`config.mk`:
```
export PLATFORM = asap7
export DESIGN_NAME = light_sequencer
export DESIGN_NICKNAME = d
export VERILOG_FILES = /design/src/rtl/traffic_pkg.sv /design/src/rtl/request_latch.sv /design/src/rtl/light_sequencer.sv
export SDC_FILE = /design/constraint.sdc
export NUM_CORES = 1
export LEC_CHECK = 0
export BUFFER_PORTS_ARGS = -buffer_cell BUFx2_ASAP7_75t_R
export CAP_MARGIN = 20
export CELL_PAD_IN_SITES_DETAIL_PLACEMENT = 0
export CELL_PAD_IN_SITES_GLOBAL_PLACEMENT = 1
export CORE_MARGIN = 2.5
export CORE_UTILIZATION = 45
export CORNER = BC
export DETAILED_ROUTE_END_ITERATION = 10
export GPL_ROUTABILITY_DRIVEN = 1
export PLACE_DENSITY_LB_ADDON = 0.05
export SYNTH_ARGS = -nofsm -noshare
export SYNTH_HDL_FRONTEND = slang
export SYNTH_SLANG_ARGS = --single-unit
```
`constraint.sdc`:
```
# times in ps, capacitances in fF
create_clock -name clock -period 310 [get_ports clock]
set_input_delay 62 -clock clock [delete_from_list [all_inputs] [get_ports clock]]
set_output_delay 62 -clock clock [all_outputs]
set_load 2 [all_outputs]
```
`src/rtl/traffic_pkg.sv`:
```
// traffic_pkg: types and constants shared by the traffic light design.
//   state_e        - sequencer phase encoding
//   RED/YEL/GRN    - one-hot lamp codes, {red, yellow, green}
//   DEF_T_*        - default phase intervals in timer ticks
package traffic_pkg;

    typedef enum logic [2:0] {
        MAIN_G,
        MAIN_Y,
        WALK,
        SIDE_G,
        SIDE_GX,
        SIDE_Y
    } state_e;

    localparam logic [2:0] RED = 3'b100;
    localparam logic [2:0] YEL = 3'b010;
    localparam logic [2:0] GRN = 3'b001;

    localparam logic [3:0] DEF_T_BASE = 4'd6;
    localparam logic [3:0] DEF_T_EXT  = 4'd3;
    localparam logic [3:0] DEF_T_YEL  = 4'd2;

endpackage

```
`src/rtl/request_latch.sv`:
```
// request_latch: pedestrian walk-pending flag.
//   clock       - system clock
//   reset_sync  - synchronous active-high reset, clears the flag
//   set_i       - walk button (any 1-cycle pulse)
//   block_i     - high during WALK; requests are dropped
//   clear_i     - high on the edge entering WALK; beats a simultaneous set
//   pending_o   - latched request
module request_latch (
    input  logic clock,
    input  logic reset_sync,
    input  logic set_i,
    input  logic block_i,
    input  logic clear_i,
    output logic pending_o
);

    logic pending_q;

    always_ff @(posedge clock) begin
        if (reset_sync || clear_i) begin
            pending_q <= 1'b0;
        end else if (set_i && !block_i) begin
            pending_q <= 1'b1;
        end
    end

    assign pending_o = pending_q;

endmodule

```
`src/rtl/light_sequencer.sv`:
```
// light_sequencer: intersection phase controller.
//   clock, reset_sync - system clock, synchronous active-high reset
//   sensor            - side-street vehicle present, sampled on deciding edges
//   walk_request      - pedestrian button, latched in request_latch
//   expired           - Timer reports the programmed interval has elapsed
//   start_timer       - 1-cycle load/start pulse after every phase entry
//   value             - interval for the current phase, held for the phase
//   main_lights       - main street lamps {red, yellow, green}
//   side_lights       - side street lamps {red, yellow, green}
//   walk              - pedestrian walk lamp
// All outputs are registered.
module light_sequencer
    import traffic_pkg::*;
#(
    parameter logic [3:0] T_BASE = DEF_T_BASE,
    parameter logic [3:0] T_EXT  = DEF_T_EXT,
    parameter logic [3:0] T_YEL  = DEF_T_YEL
) (
    input  logic       clock,
    input  logic       reset_sync,
    input  logic       sensor,
    input  logic       walk_request,
    input  logic       expired,
    output logic       start_timer,
    output logic [3:0] value,
    output logic [2:0] main_lights,
    output logic [2:0] side_lights,
    output logic       walk
);

    state_e     state_q, state_d;
    logic       start_q, start_d;
    logic [3:0] value_q, value_d;
    logic [2:0] main_q, main_d;
    logic [2:0] side_q, side_d;
    logic       walk_q, walk_d;
    // Low only in reset; forces a MAIN_G entry (with start pulse) on the
    // first edge after release.
    logic       run_q;

    logic       pending;
    logic       enter;
    logic       clear_walk;
    state_e     nxt;

    request_latch u_request_latch (
        .clock      (clock),
        .reset_sync (reset_sync),
        .set_i      (walk_request),
        .block_i    (state_q == WALK),
        .clear_i    (clear_walk),
        .pending_o  (pending)
    );

    always_comb begin
        state_d    = state_q;
        start_d    = 1'b0;
        value_d    = value_q;
        main_d     = main_q;
        side_d     = side_q;
        walk_d     = walk_q;
        enter      = 1'b0;
        nxt        = state_q;
        clear_walk = 1'b0;

        if (!run_q) begin
            enter = 1'b1;
            nxt   = MAIN_G;
        end else if (expired && !start_q) begin
            // expired is meaningless while the Timer is still loading.
            enter = 1'b1;
            case (state_q)
                MAIN_G:  nxt = (sensor || pending) ? MAIN_Y : MAIN_G;
                MAIN_Y:  nxt = pending ? WALK : SIDE_G;
                WALK:    nxt = sensor ? SIDE_G : MAIN_G;
                SIDE_G:  nxt = sensor ? SIDE_GX : SIDE_Y;
                SIDE_GX: nxt = SIDE_Y;
                SIDE_Y:  nxt = MAIN_G;
                default: nxt = MAIN_G;
            endcase
        end

        if (enter) begin
            state_d    = nxt;
            start_d    = 1'b1;
            clear_walk = (nxt == WALK);
            walk_d     = 1'b0;
            case (nxt)
                MAIN_G:  begin main_d = GRN; side_d = RED; value_d = T_BASE; end
                MAIN_Y:  begin main_d = YEL; side_d = RED; value_d = T_YEL;  end
                WALK:    begin main_d = RED; side_d = RED; value_d = T_EXT; walk_d = 1'b1; end
                SIDE_G:  begin main_d = RED; side_d = GRN; value_d = T_BASE; end
                SIDE_GX: begin main_d = RED; side_d = GRN; value_d = T_EXT;  end
                SIDE_Y:  begin main_d = RED; side_d = YEL; value_d = T_YEL;  end
                default: begin main_d = GRN; side_d = RED; value_d = T_BASE; end
            endcase
        end
    end

    always_ff @(posedge clock) begin
        if (reset_sync) begin
            state_q <= MAIN_G;
            start_q <= 1'b0;
            value_q <= '0;
            main_q  <= GRN;
            side_q  <= RED;
            walk_q  <= 1'b0;
            run_q   <= 1'b0;
        end else begin
            state_q <= state_d;
            start_q <= start_d;
            value_q <= value_d;
            main_q  <= main_d;
            side_q  <= side_d;
            walk_q  <= walk_d;
            run_q   <= 1'b1;
        end
    end

    assign start_timer = start_q;
    assign value       = value_q;
    assign main_lights = main_q;
    assign side_lights = side_q;
    assign walk        = walk_q;

endmodule

```
==> results of run 1 <==
worst max path at each step:
stage,to,depth (start not counted),from
3_3_place_gp,value[2]$_SDFFE_PP0P_,6,sensor
2_1_floorplan,value[2]$_SDFFE_PP0P_,5,sensor
3_5_place_dp,value[2]$_SDFFE_PP0P_,6,sensor
5_1_grt,value[2]$_SDFFE_PP0P_,5,state_q[0]$_SDFFE_PP0P_
4_1_cts,value[2]$_SDFFE_PP0P_,5,state_q[0]$_SDFFE_PP0P_
6_report,value[2]$_SDFFE_PP0P_,5,state_q[0]$_SDFFE_PP0P_
area by class of cell:
type,instances,share of cell area (%)
clock buffer,3,1.64
inverter,16,5.23
multi-input combinational,53,42.3
sequential,16,34.9
tap,34,7.42
tie,1,0.327
timing repair buffer,15,8.18
metrics by stage:
| step | instance area [sq um] | std cells | power [uW] | utilization (%) |
|---|---|---|---|---|
| 6_report | 13.4 | 138 | 143 | 58.6 |
| 5_1_grt | 13.4 | 138 | 147 | 58.6 |
| 4_1_cts | 13.4 | 138 | 144 | 58.6 |
| 3_5_place_dp | 13.2 | 135 | 110 | 57.7 |
| 3_3_place_gp | 13.2 | 135 | 110 | 57.7 |
| 2_1_floorplan | 11.4 | 90 | 105 | - |
state kept, by name (all words and copies together) (netlist names):
| name | cells |
|---|---|
| start_timer | 1 |
| u_request_latch.pending_o | 1 |
| value | 3 |
| state_q | 3 |
| walk | 1 |
| side_lights | 3 |
| main_lights | 3 |
| run_q | 1 |
cell families (layout without fill, tap and decap cells):
logic type	count (synthesis)	in the layout
compound gates	30	30
buf+inv	20	34
flops	16	16
other cells	1	1
simple gates	23	23
layout by cell type (no fill, tap or decap):
cell and count:
OA21x2 9, TIELOx1 1, OR3x1 1, OAI22x1 2
AND2x2 8, OAI21x1 3, NOR2x1 4, NOR3x1 1
AND3x1 2, OR4x2 1, AND2x4 1, AND4x1 2
AOI21x1 3, AO32x1 1, INVx1 16, OA211x2 4
NAND2x1 3, OA31x2 2, AO21x1 6, DFFHQNx1 16
BUFx2 18
worst max-delay path: cells and delay by family (launching register included):
kind               cells  cell delay [ps]
and+or+nand+nor        2               56
AOI/OAI and AO/OA      3               71
DFF                    1               54
power by group:
part,switching [uW],total [uW],internal [uW]
combinational,12.3,23.3,11.0
clock,22.8,36.0,13.2
sequential,2.58,83.5,80.9
total,37.7,143,105
layer usage:
layer | GRT usage (%) | wire, um
M2 | 5.38 | 82
M3 | 4.51 | 88
M4 | 1.61 | 21
M5 | 1.14 | 10
M6 | 0 | 0
M7 | 0 | 0
==> impl_metrics.ini, run 1 <==
[run_status]
status = completed

[worst_setup_path]
r2r_end = value[2]$_SDFFE_PP0P_
slowest_stage = DFFHQNx1
reg2reg_depth = 5
cp.arrival_ps = 214
cp_cell_sequence = AND2x4 -> AO32x1 -> OAI21x1 -> AND4x1 -> OA31x2
timing.rr.start = state_q[0]$_SDFFE_PP0P_
r2r_slack_ps = 122
endpoint_kind = register
crit_type = reg2reg
cp-start-kind = register
cp_slowest_stage_delay_ps = 54
crit_fanout = 9
required_ps = 336

[sta]
hold_viol_final = 0
post-route-period-util_pct = 60.6
tightest_slew_ps = 64.5
fin_crit_ps = 188
rsz0062_at_grt = no
tns_ps = 0
drv_slew = 0
relSlewSlack_pct = 79.9
setup_viol = 0
fmax_ghz = 5.32
clock_skew_ps = 1.90
fin_hold_ws_ps = 41.2
setup_slack_ps = 122

[yosys]
netlist_instances = 90
async_reset_ff_share_pct = 0
yosys-top-cells-area = DFFHQNx1 (41%), OA21x2 (8.1%), AND2x2 (6.2%)
synth_warnings = 1
synth_area_sq_um = 11.4
yosys.area_share.simple_pct = 19.4
synth-seq-cells = 16
yosys.cell_types.count = 21
synth_xor_xnor_area_share_pct = 0
synthTopCellsByCount = DFFHQNx1 (16), INVx1 (16), OA21x2 (9)
yosysSeqAreaShare_pct = 41.1
synthAdderAreaFrac_pct = 0
synth_comb_area_leader = compound AO/OA/AOI/OAI gates
synth_compound_area_share_pct = 30.4
synth_top_area_cell = DFFHQNx1
synth_top_area_share_pct = 41.1
syn_avg_cell_area_sq_um = 0.126
synth_nets = 95
ys.flop_type = DFFHQNx1

[die]
io_pins = 17
rows = 17
die_y_um = 10.0
core_sq_um = 22.8
die_w_um = 10.0
die_area_sq_um = 100
start_util_pct = 49.8

[job]
cap_violations = 0

[routing]
wl_per_cell_um = 1.46
drc = 0
drt_iter0_drc = 17
drt-total-wl_um = 202
drtAntennaViolNets = 0
vias = 798
dr.pass1.iters = 2
routed_via_density = 5.78

[place]
place_hpwl_um = 165
pre_cts_slack_ps = 107
port_buffers = 15
routabilityCongestion = 0.445

[worst_hold_path]
hold_start = reset_sync
hold_depth = 2
hold_class = in2reg
hold-path-endpoint = state_q[1]$_SDFFE_PP0P_

[cells_and_area]
nNetsFinal = 111
num-fill-cells = 147
area_growth_pct = 17.7
n_antenna_cell = 0
register_area_sq_um = 4.67
multi_input_area_sq_um = 5.66
layout-drive-gt1-share_pct = 41.3

[grt]
first_global_vias = 725
grt_use_total_pct = 2.57
grt_max_degree = 12
overflow = 0
grt_first_pass_wirelength_um = 338

[clock_tree]
cts_buffer_depth = 2
cts_tree = built
cts_buffers = 3
clk_latency_ps = 31
cts_resized = 0
htreeDepth = 1
cts_setup_buffers = 0
cts_hold_buf = 0
path_clk_slew_ps = 20
ctsRootBufferMaster = BUFx2
cts.sinks = 16

[pwr]
cellLeakagePower_uw = 0.00791
powerDensity_nw_per_um2 = 10700
ir_worst_vdd_mv = 4.05
(Power assumes the default switching activity.)
==> inputs of run 2 (changes only) <==
--- a/config.mk
+++ b/config.mk
@@ -5,12 +5,13 @@
 export SDC_FILE = /design/constraint.sdc
 export NUM_CORES = 1
 export LEC_CHECK = 0
+export ABC_AREA = 1
 export BUFFER_PORTS_ARGS = -buffer_cell BUFx2_ASAP7_75t_R
 export CAP_MARGIN = 20
 export CELL_PAD_IN_SITES_DETAIL_PLACEMENT = 0
 export CELL_PAD_IN_SITES_GLOBAL_PLACEMENT = 1
 export CORE_MARGIN = 2.5
-export CORE_UTILIZATION = 45
+export CORE_UTILIZATION = 43
 export CORNER = BC
 export DETAILED_ROUTE_END_ITERATION = 10
 export GPL_ROUTABILITY_DRIVEN = 1
==> constraint.sdc (replaced) <==
# times in ps, capacitances in fF
create_clock -name clock -period 175 [get_ports clock]
set_input_delay 35 -clock clock [delete_from_list [all_inputs] [get_ports clock]]
set_output_delay 35 -clock clock [all_outputs]
set_load 2 [all_outputs]
==> run 2 against run 1 <==
Via count grew 21%. Maximum frequency grew 4.0%. Synthesized area grew 21%. The flow now finishes with violations (negative setup slack). Final cell count grew 38%. Largest cell class unchanged. Register-to-register slack lost 130 ps.
==> impl_metrics.ini, run 2 <==
[worst_setup_path]
endpoint_kind = register
path_delay_family = simple AND/OR/NAND/NOR gates
crit_buf_inv = 2
crit_type = reg2reg
r2r_slack_ps = -6
cp_cell_sequence = INVx4 -> NAND2x2 -> NOR2x2 -> AOI21x1 -> OAI21x1 -> OAI21x1 -> INVx2 -> NAND2x1 -> AND3x4
slowest_stage = DFFHQNx2
cp_slowest_stage_delay_ps = 49
crit_fanout = 4
r2r_end = main_lights[2]$_SDFFE_PP0P_
cp.arrival_ps = 205
reg2reg_depth = 9
cp-start-kind = register
timing.critical_path.mode_cell = OAI21x1
timing.rr.start = state_q[0]$_SDFFE_PP0P_
required_ps = 200

[yosys]
synthTopCellsByCount = INVx1 (23), DFFHQNx1 (16), AOI21x1 (11)
synth_nets = 121
yosys.cell_types.count = 23
synth_warnings = 1
yosys-top-cells-area = DFFHQNx1 (34%), AOI21x1 (9.3%), OAI21x1 (7.6%)
synth-seq-cells = 16
async_reset_ff_share_pct = 0
synth_area_sq_um = 13.8
netlist_instances = 116
synth_top_area_share_pct = 33.9
yosysSeqAreaShare_pct = 33.9
yosysMostFrequentCell = INVx1
syn_avg_cell_area_sq_um = 0.119
ys.flop_type = DFFHQNx1
synth_top_area_cell = DFFHQNx1

[grt]
grt_use_total_pct = 2.81
grt_first_pass_wirelength_um = 411
overflow = 0
first_global_vias = 926
grt_max_degree = 11

[place]
routabilityCongestion = 0.477
place_hpwl_um = 212
port_buffers = 15

[clock_tree]
cts_hold_buf = 0
ctsRootBufferMaster = BUFx2
cts.sinks = 16
clk_latency_ps = 33
path_clk_slew_ps = 22
htreeDepth = 1
cts_tree = built
cts_buffer_depth = 2
cts_buffers = 3

[routing]
dr.pass1.iters = 2
routed_via_density = 5.08
wl_m3_um = 113
vias = 966
route.layer.m2.wl_um = 104
drtAntennaViolNets = 0
drt-total-wl_um = 254
drt_iter0_drc = 9
drc = 0
wl_m4_um = 27
wl_per_cell_um = 1.34

[run_status]
violations = negative setup slack
status = finished, violations left

[sta]
post-route-period-util_pct = 103
rsz0062_at_grt = yes
fmax_ghz = 5.54
relSlewSlack_pct = 85.2
hold_viol_final = 0
setup_slack_ps = -5.65
fin_crit_ps = 181
setup_viol = 6
tns_ps = -16.5
clock_skew_ps = 3.04
drv_slew = 0
tightest_slew_ps = 47.4

[die]
rows = 20
die_y_um = 10.7
start_util_pct = 45.4
io_pins = 17
die_w_um = 10.7
core_sq_um = 30.3
die_area_sq_um = 114

[cells_and_area]
final_cell_mix = INVx1 (23), BUFx2 (19), BUFx3 (17), DFFHQNx1 (14), AOI21x1 (11)
n_antenna_cell = 0
layout-drive-gt1-share_pct = 36.7
final_common_cell = INVx1
nNetsFinal = 156
num-fill-cells = 192
utilization_pct = 58.3
area_growth_pct = 28.5

[pwr]
finalPower_uw = 288
ir_worst_vdd_mv = 7.81
powerDensity_nw_per_um2 = 16300
cellLeakagePower_uw = 0.0118

[worst_hold_path]
hold_start = reset_sync
hold_depth = 2
hold_class = in2reg
hold-path-endpoint = walk$_SDFFE_PP0P_

[job]
cap_violations = 0
run 2: logic make-up after synthesis:
logic type	after synthesis	synth area share, %
AND/OR/NAND/NOR	36	28.2
buffers and inverters	32	12.6
other	1	0.318
flip-flops	16	33.9
AO/OA/AOI/OAI	31	25.0
run 2: where the power goes:
group | switching (uW) | leakage, uW | internal, uW
clock network | 43.3 | 0.000174 | 30.5
registers | 4.31 | 0.00260 | 145
logic | 38.1 | 0.00900 | 26.7
total | 85.7 | 0.0118 | 202
run 2: area by class of cell:
| class | instances | area (sq um) | share of cell area, % |
|---|---|---|---|
| clock buffers | 4 | 0.292 | 1.65 |
| inverters | 29 | 1.44 | 8.16 |
| multi-input cells | 67 | 7.32 | 41.4 |
| flip-flops and latches | 16 | 4.69 | 26.5 |
| well taps | 40 | 1.17 | 6.60 |
| tie cells | 1 | 0.0437 | 0.247 |
| repair buffers | 33 | 2.73 | 15.4 |
run 2: worst max-delay path by stage:
| stage | startpoint | to | cells after the start |
|---|---|---|---|
| floorplan | state_q[0]$_SDFFE_PP0P_ | main_lights[2]$_SDFFE_PP0P_ | 9 |
| global placement | state_q[0]$_SDFFE_PP0P_ | main_lights[2]$_SDFFE_PP0P_ | 9 |
| detailed placement | state_q[0]$_SDFFE_PP0P_ | main_lights[2]$_SDFFE_PP0P_ | 7 |
| CTS | state_q[0]$_SDFFE_PP0P_ | main_lights[2]$_SDFFE_PP0P_ | 9 |
| global route | state_q[0]$_SDFFE_PP0P_ | main_lights[2]$_SDFFE_PP0P_ | 9 |
| finish | state_q[0]$_SDFFE_PP0P_ | main_lights[2]$_SDFFE_PP0P_ | 9 |
run 2: timing repair:
item | CTS | global route
resized for setup | 0 | 1
setup endpoints to repair | 8 | 9
setup buffers | 3 | 1
pin swaps | 8 | 3
cloned | 0 | 0
run 2: per-layer routing:
layer,part of all wire (%),track usage [%]
M2,41,5.96
M3,44,4.99
M4,11,1.93
M5,2.8,0.974
M6,0,0
M7,0,0
run 2: through the flow:
stage          instances  hold WS (ps)  instance area, sq um  setup slack [ps]
2_1_floorplan        116          39.1                  13.8             -11.5
3_3_place_gp         182          40.6                  17.0             -7.41
3_5_place_dp         182          40.5                  17.0             -8.22
4_1_cts              189          18.1                  17.6             -6.12
5_1_grt              190          17.7                  17.7             -11.7
6_report             190          18.4                  17.7             -5.65
==> inputs of run 3 (changes only) <==
--- a/config.mk
+++ b/config.mk
@@ -5,13 +5,12 @@
 export SDC_FILE = /design/constraint.sdc
 export NUM_CORES = 1
 export LEC_CHECK = 0
-export ABC_AREA = 1
 export BUFFER_PORTS_ARGS = -buffer_cell BUFx2_ASAP7_75t_R
 export CAP_MARGIN = 20
-export CELL_PAD_IN_SITES_DETAIL_PLACEMENT = 0
-export CELL_PAD_IN_SITES_GLOBAL_PLACEMENT = 1
+export CELL_PAD_IN_SITES_DETAIL_PLACEMENT = 1
+export CELL_PAD_IN_SITES_GLOBAL_PLACEMENT = 2
 export CORE_MARGIN = 2.5
-export CORE_UTILIZATION = 43
+export CORE_UTILIZATION = 34
 export CORNER = BC
 export DETAILED_ROUTE_END_ITERATION = 10
 export GPL_ROUTABILITY_DRIVEN = 1
@@ -19,3 +18,4 @@
 export SYNTH_ARGS = -nofsm -noshare
 export SYNTH_HDL_FRONTEND = slang
 export SYNTH_SLANG_ARGS = --single-unit
+export TNS_END_PERCENT = 1
==> run 3 against run 2 <==
The flow now finishes without violations. Sequential power about the same. Final area decreased by 18%. Critical path type unchanged. Global-route usage decreased by 0.12 points. Maximum frequency increased by 5.3%.
==> impl_metrics.ini, run 3 (synthesis results as in run 1) <==
[run_status]
status = completed

[worst_setup_path]
cp_cell_sequence = AND2x2 -> OA211x2 -> OAI21x1 -> BUFx6f -> OA211x2 -> OA21x2
r2r_end = value[0]$_SDFFE_PP0P_
crit_type = reg2reg
r2r_slack_ps = 3
cp_slowest_stage_delay_ps = 54
crit_buf_inv = 1
cp-start-kind = register
timing.rr.start = state_q[1]$_SDFFE_PP0P_
crit_fanout = 6
path_delay_family = compound AO/OA/AOI/OAI gates
endpoint_kind = register
cp.arrival_ps = 198
reg2reg_depth = 6
timing.critical_path.mode_cell = OA211x2
slowest_stage = DFFHQNx2
required_ps = 201

[job]
cap_violations = 0

[clock_tree]
cts_buffers = 3
ctsRootBufferMaster = BUFx2
cts.sinks = 16
cts_tree = built
path_clk_slew_ps = 22
cts_buffer_depth = 2
cts_hold_buf = 0
htreeDepth = 1
clk_latency_ps = 33

[cells_and_area]
fin_cells = 154
final_common_cell = BUFx2
nNetsFinal = 120
final_cell_mix = BUFx2 (18), INVx1 (16), DFFHQNx1 (14), OA21x2 (9)
num-fill-cells = 228
area_growth_pct = 28.0
layout-drive-gt1-share_pct = 48.2
n_antenna_cell = 0

[routing]
drc = 0
wl_per_cell_um = 1.56
drtAntennaViolNets = 0
dr.pass1.iters = 2
vias = 806
drt-total-wl_um = 241
drt_iter0_drc = 12
routed_via_density = 5.23

[pwr]
ir_worst_vdd_mv = 7.23
cellLeakagePower_uw = 0.00924
powerDensity_nw_per_um2 = 19200

[grt]
grt_use_total_pct = 2.69
grt_max_degree = 12
grt_first_pass_wirelength_um = 385
overflow = 0
first_global_vias = 800

[die]
die_y_um = 10.8
die_w_um = 10.8
rows = 20
die_area_sq_um = 116
core_sq_um = 30.9
start_util_pct = 36.7
io_pins = 17

[sta]
fin_crit_ps = 172
fmax_ghz = 5.83
rsz0062_at_grt = yes
drv_slew = 0
setup_viol = 0
post-route-period-util_pct = 98.0
fin_hold_ws_ps = 14.6
tightest_slew_ps = 58.9
setup_slack_ps = 3.43
hold_viol_final = 0
clock_skew_ps = 2.49
relSlewSlack_pct = 81.6

[place]
routabilityCongestion = 0.445
port_buffers = 15
pre_cts_slack_ps = -0.402
placed_cells = 149
place_hpwl_um = 198

[worst_hold_path]
hold_class = in2reg
hold-path-endpoint = u_request_latch.pending_o$_SDFFE_PP0P_
hold_start = reset_sync
hold_depth = 2
run 3: metrics by stage:
stage / total power [uW] / instance area [sq um] / utilization, % / setup TNS, ps
4_1_cts: 282 / 14.4 / 46.7 / 0
5_1_grt: 289 / 14.5 / 47.0 / -0.806
3_5_place_dp: 200 / 14.1 / 45.7 / -0.402
3_3_place_gp: 200 / 14.1 / 45.7 / 0
6_report: 279 / 14.5 / 47.0 / 0
2_1_floorplan: 186 / 11.4 / - / -3.56
run 3: routing by layer:
| layer | vias to the layer above | global-route usage [%] | routed length, um |
|---|---|---|---|
| M1 | 345 | - | - |
| M2 | 416 | 5.46 | 95 |
| M3 | 33 | 5.02 | 109 |
| M4 | 12 | 1.70 | 23 |
| M5 | 0 | 1.05 | 12 |
| M6 | 0 | 0 | 0 |
| M7 | - | 0 | 0 |
run 3: how the worst max path moves through the flow:
stage                            startpoint                     to  slack [ps]  cells after the start
global route        state_q[1]$_SDFFE_PP0P_  value[0]$_SDFFE_PP0P_        -0.8                      6
finish              state_q[1]$_SDFFE_PP0P_  value[0]$_SDFFE_PP0P_           3                      6
floorplan           state_q[1]$_SDFFE_PP0P_  value[2]$_SDFFE_PP0P_          -4                      5
global placement    state_q[1]$_SDFFE_PP0P_  value[0]$_SDFFE_PP0P_         0.9                      6
detailed placement  state_q[1]$_SDFFE_PP0P_  value[0]$_SDFFE_PP0P_        -0.4                      6
CTS                 state_q[1]$_SDFFE_PP0P_  value[0]$_SDFFE_PP0P_         0.6                      6
run 3: repair_timing:
item	CTS	global route
setup buffers	0	1
gates resized for setup	0	0
endpoints found under the setup margin	0	3
run 3: layout make-up:
type,instances,area (sq um),share of cell area [%]
inverter,16,0.700,4.81
tap,40,1.17,8.02
tie,1,0.0437,0.301
clock buffer,4,0.335,2.31
multi-input combinational,53,5.66,38.9
timing repair buffer,24,1.94,13.3
sequential,16,4.69,32.3
run 3: where the power goes:
group	total [uW]	internal, uW	switching [uW]
Combinational	47.5	23.8	23.7
Clock	84.2	37.0	47.2
Sequential	147	143	3.94
run 3: worst reg2reg max path, delay by kind of cell, from the launching register on:
| family | cells | stage delay [ps] |
|---|---|---|
| flip-flops | 1 | 54 |
| buffers and inverters | 1 | 17 |
| AO/OA/AOI/OAI | 4 | 73 |
| AND/OR/NAND/NOR | 1 | 21 |
